### src/rtl/bridge_pkg.sv
// Shared encodings and default timing for the bridge road-side sequencer.
package bridge_pkg;

  // Road sequencer state encoding
  localparam logic [1:0] StGreen   = 2'b00;
  localparam logic [1:0] StYellow  = 2'b01;
  localparam logic [1:0] StAllRed  = 2'b10;
  localparam logic [1:0] StStopped = 2'b11;

  // Default timing, all in clock cycles
  localparam int unsigned DEF_MIN_GREEN  = 5;
  localparam int unsigned DEF_YELLOW_CYC = 4;
  localparam int unsigned DEF_ALLRED_CYC = 3;
  localparam int unsigned DEF_BLINK_HALF = 2;

  // Largest of three timing values; sizes the shared phase counter
  function automatic int unsigned max3(input int unsigned a, input int unsigned b,
                                       input int unsigned c);
    int unsigned m;
    m = a;
    if (b > m) m = b;
    if (c > m) m = c;
    return m;
  endfunction

endpackage

### src/rtl/alarm_blinker.sv
// Registered blink generator: high on the first enabled edge, then toggles every HALF cycles.
module alarm_blinker #(
  parameter int unsigned HALF = 2
) (
  input  logic Clock,
  input  logic Reset,
  input  logic En,
  output logic Out
);

  localparam int unsigned W = (HALF > 1) ? $clog2(HALF) : 1;
  localparam logic [W-1:0] HalfLast = W'(HALF - 1);

  logic [W-1:0] cnt_q, cnt_d;
  logic         out_q, out_d;
  // Distinguishes the very first enabled edge from a mid-blink low phase
  logic         active_q, active_d;

  // Next-state for the blink phase
  always_comb begin
    cnt_d    = '0;
    out_d    = 1'b0;
    active_d = 1'b0;
    if (En) begin
      active_d = 1'b1;
      if (!active_q) begin
        out_d = 1'b1;
      end else if (cnt_q == HalfLast) begin
        out_d = ~out_q;
      end else begin
        out_d = out_q;
        cnt_d = cnt_q + W'(1);
      end
    end
  end

  // Blink state registers with synchronous active-low reset
  always_ff @(posedge Clock) begin
    if (!Reset) begin
      cnt_q    <= '0;
      out_q    <= 1'b0;
      active_q <= 1'b0;
    end else begin
      cnt_q    <= cnt_d;
      out_q    <= out_d;
      active_q <= active_d;
    end
  end

  assign Out = out_q;

endmodule

### src/rtl/bridge_traffic_sequencer.sv
// Road lamp / barrier sequencer driven by the drawbridge controller's TFL and AL requests.
module bridge_traffic_sequencer
  import bridge_pkg::*;
#(
  parameter int unsigned MIN_GREEN  = DEF_MIN_GREEN,
  parameter int unsigned YELLOW_CYC = DEF_YELLOW_CYC,
  parameter int unsigned ALLRED_CYC = DEF_ALLRED_CYC,
  parameter int unsigned BLINK_HALF = DEF_BLINK_HALF
) (
  input  logic Clock,
  input  logic Reset,
  input  logic TFL,
  input  logic AL,
  output logic GR,
  output logic YE,
  output logic RD,
  output logic Gate,
  output logic Buzz,
  output logic RoadClear
);

  localparam int unsigned CntW = $clog2(max3(MIN_GREEN, YELLOW_CYC, ALLRED_CYC) + 1);
  localparam logic [CntW-1:0] GreenLast  = CntW'(MIN_GREEN - 1);
  localparam logic [CntW-1:0] YellowLast = CntW'(YELLOW_CYC - 1);
  localparam logic [CntW-1:0] AllRedLast = CntW'(ALLRED_CYC - 1);

  logic [1:0]      state_q, state_d;
  logic [CntW-1:0] cnt_q, cnt_d;

  // Next state and shared phase counter; counter clears on every state change
  always_comb begin
    state_d = state_q;
    cnt_d   = cnt_q;
    unique case (state_q)
      StGreen: begin
        // Alarm skips the minimum-green hold
        if (AL || (TFL && (cnt_q == GreenLast))) begin
          state_d = StYellow;
          cnt_d   = '0;
        end else if (cnt_q != GreenLast) begin
          cnt_d = cnt_q + CntW'(1);
        end
      end
      StYellow: begin
        if (cnt_q == YellowLast) begin
          state_d = StAllRed;
          cnt_d   = '0;
        end else begin
          cnt_d = cnt_q + CntW'(1);
        end
      end
      StAllRed: begin
        if (cnt_q == AllRedLast) begin
          state_d = (TFL || AL) ? StStopped : StGreen;
          cnt_d   = '0;
        end else begin
          cnt_d = cnt_q + CntW'(1);
        end
      end
      StStopped: begin
        if (!TFL && !AL) begin
          state_d = StGreen;
          cnt_d   = '0;
        end
      end
      default: begin
        state_d = StGreen;
        cnt_d   = '0;
      end
    endcase
  end

  // State and counter registers with synchronous active-low reset
  always_ff @(posedge Clock) begin
    if (!Reset) begin
      state_q <= StGreen;
      cnt_q   <= '0;
    end else begin
      state_q <= state_d;
      cnt_q   <= cnt_d;
    end
  end

  // Moore output decode from the state register only
  always_comb begin
    GR        = 1'b0;
    YE        = 1'b0;
    RD        = 1'b0;
    Gate      = 1'b0;
    RoadClear = 1'b0;
    unique case (state_q)
      StGreen:  GR = 1'b1;
      StYellow: YE = 1'b1;
      StAllRed: begin
        RD   = 1'b1;
        Gate = 1'b1;
      end
      StStopped: begin
        RD        = 1'b1;
        Gate      = 1'b1;
        RoadClear = 1'b1;
      end
      default: GR = 1'b1;
    endcase
  end

  alarm_blinker #(
    .HALF (BLINK_HALF)
  ) u_blinker (
    .Clock (Clock),
    .Reset (Reset),
    .En    (AL),
    .Out   (Buzz)
  );

endmodule

### config.mk
export PLATFORM = asap7
export DESIGN_NAME = bridge_traffic_sequencer
export DESIGN_NICKNAME = d
export VERILOG_FILES = /design/src/rtl/bridge_pkg.sv /design/src/rtl/alarm_blinker.sv /design/src/rtl/bridge_traffic_sequencer.sv
export SDC_FILE = /design/constraint.sdc
export NUM_CORES = 1
export LEC_CHECK = 0
export ABC_AREA = 1
export BUFFER_PORTS_ARGS = -buffer_cell BUFx2_ASAP7_75t_R
export CORE_UTILIZATION = 42
export CORNER = BC
export CTS_BUF_LIST = BUFx4_ASAP7_75t_R BUFx8_ASAP7_75t_R
export DETAILED_ROUTE_END_ITERATION = 16
export SETUP_SLACK_MARGIN = 10.0
export SLEW_MARGIN = 20
export SYNTH_ARGS = -nofsm -noshare
export SYNTH_HDL_FRONTEND = slang
export SYNTH_HIERARCHICAL = 1
export SYNTH_MINIMUM_KEEP_SIZE = 0
export SYNTH_SLANG_ARGS = --single-unit
### constraint.sdc
# times in ps, capacitances in fF
create_clock -name Clock -period 180 [get_ports Clock]
set_clock_uncertainty 5 [all_clocks]
set_input_delay 9 -clock Clock [delete_from_list [all_inputs] [get_ports Clock]]
set_output_delay 9 -clock Clock [all_outputs]
set_load 2 [all_outputs]
-- Word-level counts from Yosys, hierarchy flattened
Cells that the tools add are included.
- $add $sub $neg: 2
- equality and inequality tests: 13
- multiplexer cells: 19
- bitwise operators: 4
- reduce and logical (&&, ||, !) cells: 12
- operators with widths (kind ; count):
    3-bit 2-to-1 mux ; 5
    3-bit case mux with 4 select lines ; 1
    2-bit 2-to-1 mux ; 5
    2-bit inequality test (second input constant) ; 4
    2-bit case mux with 4 select lines ; 1
    1-bit 2-to-1 mux ; 7
    3-bit by 2-bit equality test with 1-bit output (second input constant) ; 2
    3-bit inequality test (second input constant) ; 2
    2-bit equality test (second input constant) ; 2
    1-bit NOT ; 4
    2-bit AND reduction ; 2
    4-bit AND reduction ; 1
    4-bit OR reduction ; 1
    3-bit by 1-bit adder with 3-bit output (second input constant) ; 1
    3-bit equality test (second input constant) ; 1
    2-bit by 1-bit equality test with 1-bit output (second input constant) ; 1
    1-bit logical AND ; 2
    1-bit zero test ; 2
    2-bit zero test ; 1
    1-bit logical OR ; 2
    2-bit by 1-bit inequality test with 1-bit output (second input constant) ; 1
    2-bit OR reduction ; 1
    1-bit adder (second input constant) ; 1
- register bits after elaboration: 8
- output and inout port bits: 6

-- Depth between registers and ports, before layout
Gate-level depths: netlist of run 1.
- depth in word-level cells: 5
- gate-level depth with buffers: 9
- mapped depth without buffers: 8

-- By module
The synthesis of run 1 kept the hierarchy.
- modules (own cells, without submodules) (module ; times used ; cells each ; area each (µm²)):
    bridge_traffic_sequencer ; 1 ; 60 ; 7.028
    alarm_blinker ; 1 ; 11 ; 1.735

-- Least setup slack after synthesis of run 1
No wires, ideal clock.
- path type: reg-to-reg
- start point: reg state_q[1]
- end point: reg state_q[0]
- library setup time: 15.2 ps
- data arrival time: 146.5 ps
- slack: 13.3 ps
- stages on the path, launching flop included: 8
- path buffers: 0
- period minus slack after synthesis: 166.7 ps
- cell sequence: DFFHQNx1 -> INVx4 -> NAND2x1 -> AOI21x1 -> NOR2x2 -> NAND2x2 -> NOR3x1 -> NOR2x2
- cells in the longest elaborated chain, start to end: 3
- elaborated cells on any way between the ends: 10
- classes of those cells: eq/ne: 7; mux: 1; reduce/logical: 2
- ends and longest elaborated chain (what ; line ; RTL):
    start: declaration ; bridge_traffic_sequencer.sv:27 ; logic [1:0] state_q, state_d;
    start signal: assignment ; bridge_traffic_sequencer.sv:76 ; state_q <= StGreen;
    start signal: assignment ; bridge_traffic_sequencer.sv:79 ; state_q <= state_d;
    2-bit equality test (tied with other cells) ; bridge_traffic_sequencer.sv:34 ; unique case (state_q)
    2-bit inequality test (no source line) ; n/a ;
    4-bit AND reduction (no source line) ; n/a ;
Several ways; a longest one is shown, not always the timed one.
A chain may end at the register's enable or synchronous reset.

==> results of run 1 <==
==> through the flow <==
stage                 util  hold WS [ps]
floorplan                -         3.066
global placement    0.5350         25.49
CTS                 0.5580         1.131
detailed placement  0.5350         25.42
global route        0.5580         1.137
finish              0.5580         1.980
==> cells by family (layout without fill, tap and decap cells) <==
group | count (synthesis) | in the layout
AND/OR/NAND/NOR | 29 | 29
flip-flops | 8 | 8
XOR/XNOR | 1 | 1
buffers and inverters | 17 | 33
AO/OA/AOI/OAI | 16 | 16
==> power groups by stage <==
stage          registers, mW  logic [mW]  clock network [mW]
4_1_cts                0.126       0.262              0.0624
3_3_place_gp           0.128       0.261                   0
2_1_floorplan          0.122       0.228                   0
5_1_grt                0.127       0.272              0.0651
3_5_place_dp           0.128       0.260                   0
6_report               0.126       0.259              0.0610
==> sequential cells by signal (all words and copies together), names as in the netlist <==
name	flops
cnt_q	3
u_blinker/active_q	1
state_q	2
u_blinker/Out	1
u_blinker/cnt_q	1
==> area by class of cell <==
type | count | area (µm²) | area share
well taps | 32 | 0.9331 | 0.08533
multi-input cells | 46 | 5.380 | 0.4920
clock buffers | 3 | 0.3062 | 0.02800
inverters | 15 | 0.8311 | 0.07600
flip-flops and latches | 8 | 2.333 | 0.2133
repair buffers | 15 | 1.152 | 0.1053
==> worst min-delay path: stages <==
cell,delay [ps]
BUFx2,10
BUFx2,18
OAI21x1,7
NOR2x1,7
==> cell usage in the layout (no fill, tap or decap) <==
cell type,Yosys,routed
OAI21x1,5,5
NAND3x1,2,2
BUFx2,1,11
XOR2x2,1,1
AO21x1,3,3
INVx4,2,2
AOI21x1,8,8
NOR2x2,3,3
INVx2,4,4
INVx3,1,1
BUFx3,0,4
NOR3x1,4,4
INVx1,8,8
DFFHQNx1,8,8
BUFx4,0,3
NOR2x1,7,7
NAND2x2,5,5
NAND2x1,7,7
AND2x2,1,1
==> path summary, 6_finish.rpt <==
check                                  endpoint  slack [ps]  cells past startpoint
worst max-delay path                 state_q[0]          17                      7
worst min-delay path                   cnt_q[0]           2                      4
worst max register to register       state_q[0]          17                      7
worst min register to register  u_blinker/cnt_q          38                      1
==> repair_timing <==
item,in CTS,in global routing
endpoints found under the hold margin,7,0
resized for setup,0,0
hold buffers,2,0
==> per-layer routing <==
layer | GRT usage | vias to the layer above
M5 | 0.01116 | 0
M3 | 0.08748 | 24
M7 | 0 | -
M1 | - | 250
M2 | 0.07672 | 294
M6 | 0 | 0
M4 | 0.01881 | 8
==> flow_summary.toml, run 1 <==
[outcome]
outcome = "finished, final reports clean"

[die]
core_area_um2 = 19.60
die_w_um = 6.567
start_util = 0.4472
dieArea_um2 = 43.13
rows = 16
ioPinCount = 10
fp.dieH_um = 6.567

[synth]
yosysUniqueCellTypes = 18
syn_nets = 75
synth_commonest_cells = "AOI21x1 (8), DFFHQNx1 (8), INVx1 (8), NAND2x1 (7), NOR2x1 (7)"
synth_top_area_cell = "DFFHQNx1"
synth_xor_area_frac = 0.01830
synth_simple_gate_area_frac = 0.3927
synth_top_area_share = 0.2662
synth_area_um2 = 8.763
synthAdderAreaFrac = 0
yosysWarnings = 33
synth_ff_type = "DFFHQNx1"
ys_ff_latch = 8
ys_seq_area_frac = 0.2662
async_reset_ff_frac = 0
synthTopCellsByArea = "DFFHQNx1 (27%), AOI21x1 (11%), NAND2x2 (8.3%)"
synth_cells = 71
synth_comb_area_leader = "simple AND/OR/NAND/NOR gates"
synth_compound_area_frac = 0.2030
synth.avg_cell_area_um2 = 0.1234

[detailed_routing]
postRouteAntennaNets = 0
highest_layer = "M5"
drt_wl_total_um = 126
first_pass_iters = 2
drc = 0
dr_wl_m4_um = 10
drt-initial-drc-count = 15
wl_per_cell_um = 1.059
vias = 576
avgViaCountPerCell = 4.840
routedLengthm2_um = 46
wl_m3_um = 65

[critical_path]
crit_path_start_kind = "flip-flop"
crit_start = "cnt_q[0]"
crit_required_ps = 201
cp_max_fo = 4
critical_path_buf_inv_count = 1
cp_top_family = "simple AND/OR/NAND/NOR gates"
critical-path-max-stage-delay_ps = 52
path_cells = "INVx4 > NOR2x2 > AOI21x1 > NOR2x2 > NAND2x2 > NOR3x1 > NOR2x2"
crit_slowest_cell = "DFFHQNx1"
path_class = "flip-flop to flip-flop"
end_kind = "flip-flop"
reg2reg_from = "cnt_q[0]"
crit_path_frequent_cell = "NOR2x2"
cp.arrival_ps = 184

[placed_design]
dpl_worst_slack_ps = 12.17
place.gp.congestion = 0.4658
place_inst = 114
hpwl_um = 113.2
place_area_um2 = 10.48
port_buffers = 9

[finish]
final_cell_area_um2 = 10.94
antenna_cells = 0
fin_cells = 119
areaGrowthSynthToFinish_pct = 24.79
num-fill-cells = 110
nets = 93
drive_gt1_frac = 0.4023

[global_route]
grt_pass1_wl_um = 221
grt_max_degree = 6
grtUsageTotal = 0.04012
grt_overflow = 0
grt_pass1_vias = 611

[sta]
tightest_slew_ps = 46.92
timing.fmax_ghz = 6.141
layout_setup_ws_ps = 17.16
final-max-slew-violation-count = 0
finalCritPeriodShare = 0.9047
rsz0062_at_grt = "no"
setup_viol = 0
min_period_ps = 162.8
setup_tns_ps = 0
hold_viol = 0
slew_headroom = 0.8534

[run]
cap_viol_max_count = 0

[min_path]
hp-start = "Reset"
hp-class = "input pin to flip-flop"

[cts]
cts_max_path_buffers = 2
numCtsBuffers = 3
cts-root-buf = "BUFx4"
clk_pin_slew_ps = 9
tritoncts = "built"
cts_setup_buffers = 0
numClockSinks = 8
insertion_delay_ps = 34
h-tree-depth = 1

[power_and_ir_drop]
swShare = 0.4674
power.share.sequential = 0.282
peakVddDrop_v = 0.01191
switchingPower_uw = 208.6
p_total_uw = 446.3
p_leak_nw = 6.435
pwr-share-comb = 0.581
power_frac_clock = 0.137
p_int_uw = 237.7
powerDensity_mw_per_mm2 = 40820
Power figures use the tool's default switching activity.
==> run 2: changes to the inputs <==
SYNTH_HIERARCHICAL = default   (was 1)
SYNTH_MINIMUM_KEEP_SIZE = default   (was 0)
==> flow_summary.toml, run 2 <==
[synth]
yosysWarnings = 1
synth_ff_type = "DFFHQNx1"
synth.avg_cell_area_um2 = 0.1241
synth_commonest_cells = "INVx1 (9), DFFHQNx1 (8), NOR2x1 (7), AOI21x1 (6), NAND2x1 (6)"
synth.most_common_cell = "INVx1"
synth_top_area_cell = "DFFHQNx1"
async_reset_ff_frac = 0
syn_nets = 74
synthTopCellsByArea = "DFFHQNx1 (27%), AOI21x1 (8.1%), NOR2x1 (7.0%)"
synth_cells = 70
synth_area_um2 = 8.690
synth_top_area_share = 0.2685
ys_seq_area_frac = 0.2685
yosysUniqueCellTypes = 21
ys_ff_latch = 8

[detailed_routing]
avgViaCountPerCell = 4.598
vias = 561
drc = 0
drt_wl_total_um = 131
postRouteAntennaNets = 0
first_pass_iters = 3
drt-initial-drc-count = 2
wl_per_cell_um = 1.074

[global_route]
grt_pass1_wl_um = 237
grt_pass1_vias = 609
grt_overflow = 0
grtUsageTotal = 0.04395
grt_max_degree = 6

[sta]
setup_viol = 0
tightest_slew_ps = 50.76
timing.fmax_ghz = 6.135
finalCritPeriodShare = 0.9055
setup_tns_ps = 0
rsz0062_at_grt = "no"
final-max-slew-violation-count = 0
hold_viol = 0
min_period_ps = 163.0
slew_headroom = 0.8414

[finish]
areaGrowthSynthToFinish_pct = 30.20
final_cell_mix = "BUFx2 (12), INVx1 (9), NOR2x1 (7)"
nets = 95
top_register = "cnt_q"
antenna_cells = 0
largest_reg_flops = 3
layout_commonest_cell = "BUFx2"
drive_gt1_frac = 0.4778
final_cell_area_um2 = 11.31
top_regs = "cnt_q x3, state_q x2"
num-fill-cells = 106

[critical_path]
cp.arrival_ps = 185
crit_path_start_kind = "flip-flop"
cp_max_fo = 4
end_kind = "flip-flop"
crit_required_ps = 202
path_class = "flip-flop to flip-flop"

[die]
dieArea_um2 = 42.88
fp.dieH_um = 6.548
die_w_um = 6.548
rows = 16
core_area_um2 = 19.36
ioPinCount = 10
start_util = 0.4488

[cts]
cts_max_path_buffers = 2
numClockSinks = 8
cts-root-buf = "BUFx4"
tritoncts = "built"
clk_pin_slew_ps = 10
numCtsBuffers = 3
insertion_delay_ps = 35
h-tree-depth = 1

[placed_design]
place_area_um2 = 10.34
hpwl_um = 113.7
place.gp.congestion = 0.4936
port_buffers = 9

[outcome]
outcome = "finished, final reports clean"

[power_and_ir_drop]
p_leak_nw = 7.069
peakVddDrop_v = 0.01025
powerDensity_mw_per_mm2 = 43450

[min_path]
hp-class = "input pin to flip-flop"

[run]
cap_viol_max_count = 0
-- run 2: power by group --
group | internal [mW] | switching (mW) | total [mW] | leakage, nW
clock | 0.0526 | 0.0245 | 0.0771 | 0.304
combinational | 0.117 | 0.171 | 0.288 | 5.35
sequential | 0.0988 | 0.0275 | 0.126 | 1.42
total | 0.268 | 0.223 | 0.492 | 7.07
-- run 2: per-layer routing --
metal / wire length, µm / vias to the layer above / GRT usage
M3: 62 / 16 / 0.08371
M4: 7 / 10 / 0.02600
M7: 0 / - / 0
M6: 0 / 0 / 0
M5: 7 / 0 / 0.01742
M2: 53 / 280 / 0.08824
M1: - / 255 / -
-- run 2: area by class of cell --
type | instances | area [µm²] | share of cell area
repair buffers | 18 | 1.458 | 0.1289
multi-input cells | 46 | 5.395 | 0.4768
flip-flops and latches | 8 | 2.377 | 0.2101
inverters | 14 | 0.7436 | 0.06572
clock buffers | 4 | 0.4082 | 0.03608
well taps | 32 | 0.9331 | 0.08247
-- run 2: logic make-up (layout without fill, tap and decap cells) --
family	after synthesis	after routing	synth area share
flops	8	8	0.2685
xor+xnor	1	1	0.01846
buf+inv	16	36	0.1107
compound gates	16	16	0.1997
simple gates	29	29	0.4027
-- run 2: worst paths after layout --
check	start	to	slack, ps	depth (start not counted)
max reg2reg	cnt_q[0]	state_q[0]	17	7
min reg2reg	u_blinker.cnt_q	u_blinker.cnt_q	38	1
max	cnt_q[0]	state_q[0]	17	7
min	Reset	state_q[0]	1	4
-- run 2: repair_timing --
action,in CTS,in global routing
gates resized for setup,0,2
hold buffers,3,0
setup endpoints to repair,0,4
hold endpoints to repair,5,0
setup buffers,0,3
-- run 2: worst max-delay path: stages (launching register included) --
cell	delay, ps
DFFHQNx2	55
INVx5	10
NOR2x2	9
AOI21x1	17
NOR2x2	15
NAND2x2	17
NOR3x1	16
NOR2x2	8
-- run 2: per-stage QoR --
stage               hold WS [ps]  total power [mW]  utilization  setup WS (ps)  cells
floorplan                  3.066            0.3608            -          14.80     70
global placement           22.23            0.3954       0.5339          9.892    112
detailed placement         22.87            0.3955       0.5339          8.387    112
CTS                        1.251            0.4739       0.5663          11.39    119
global route               1.577            0.5103       0.5843          10.95    122
finish                     1.108            0.4916       0.5843          17.01    122
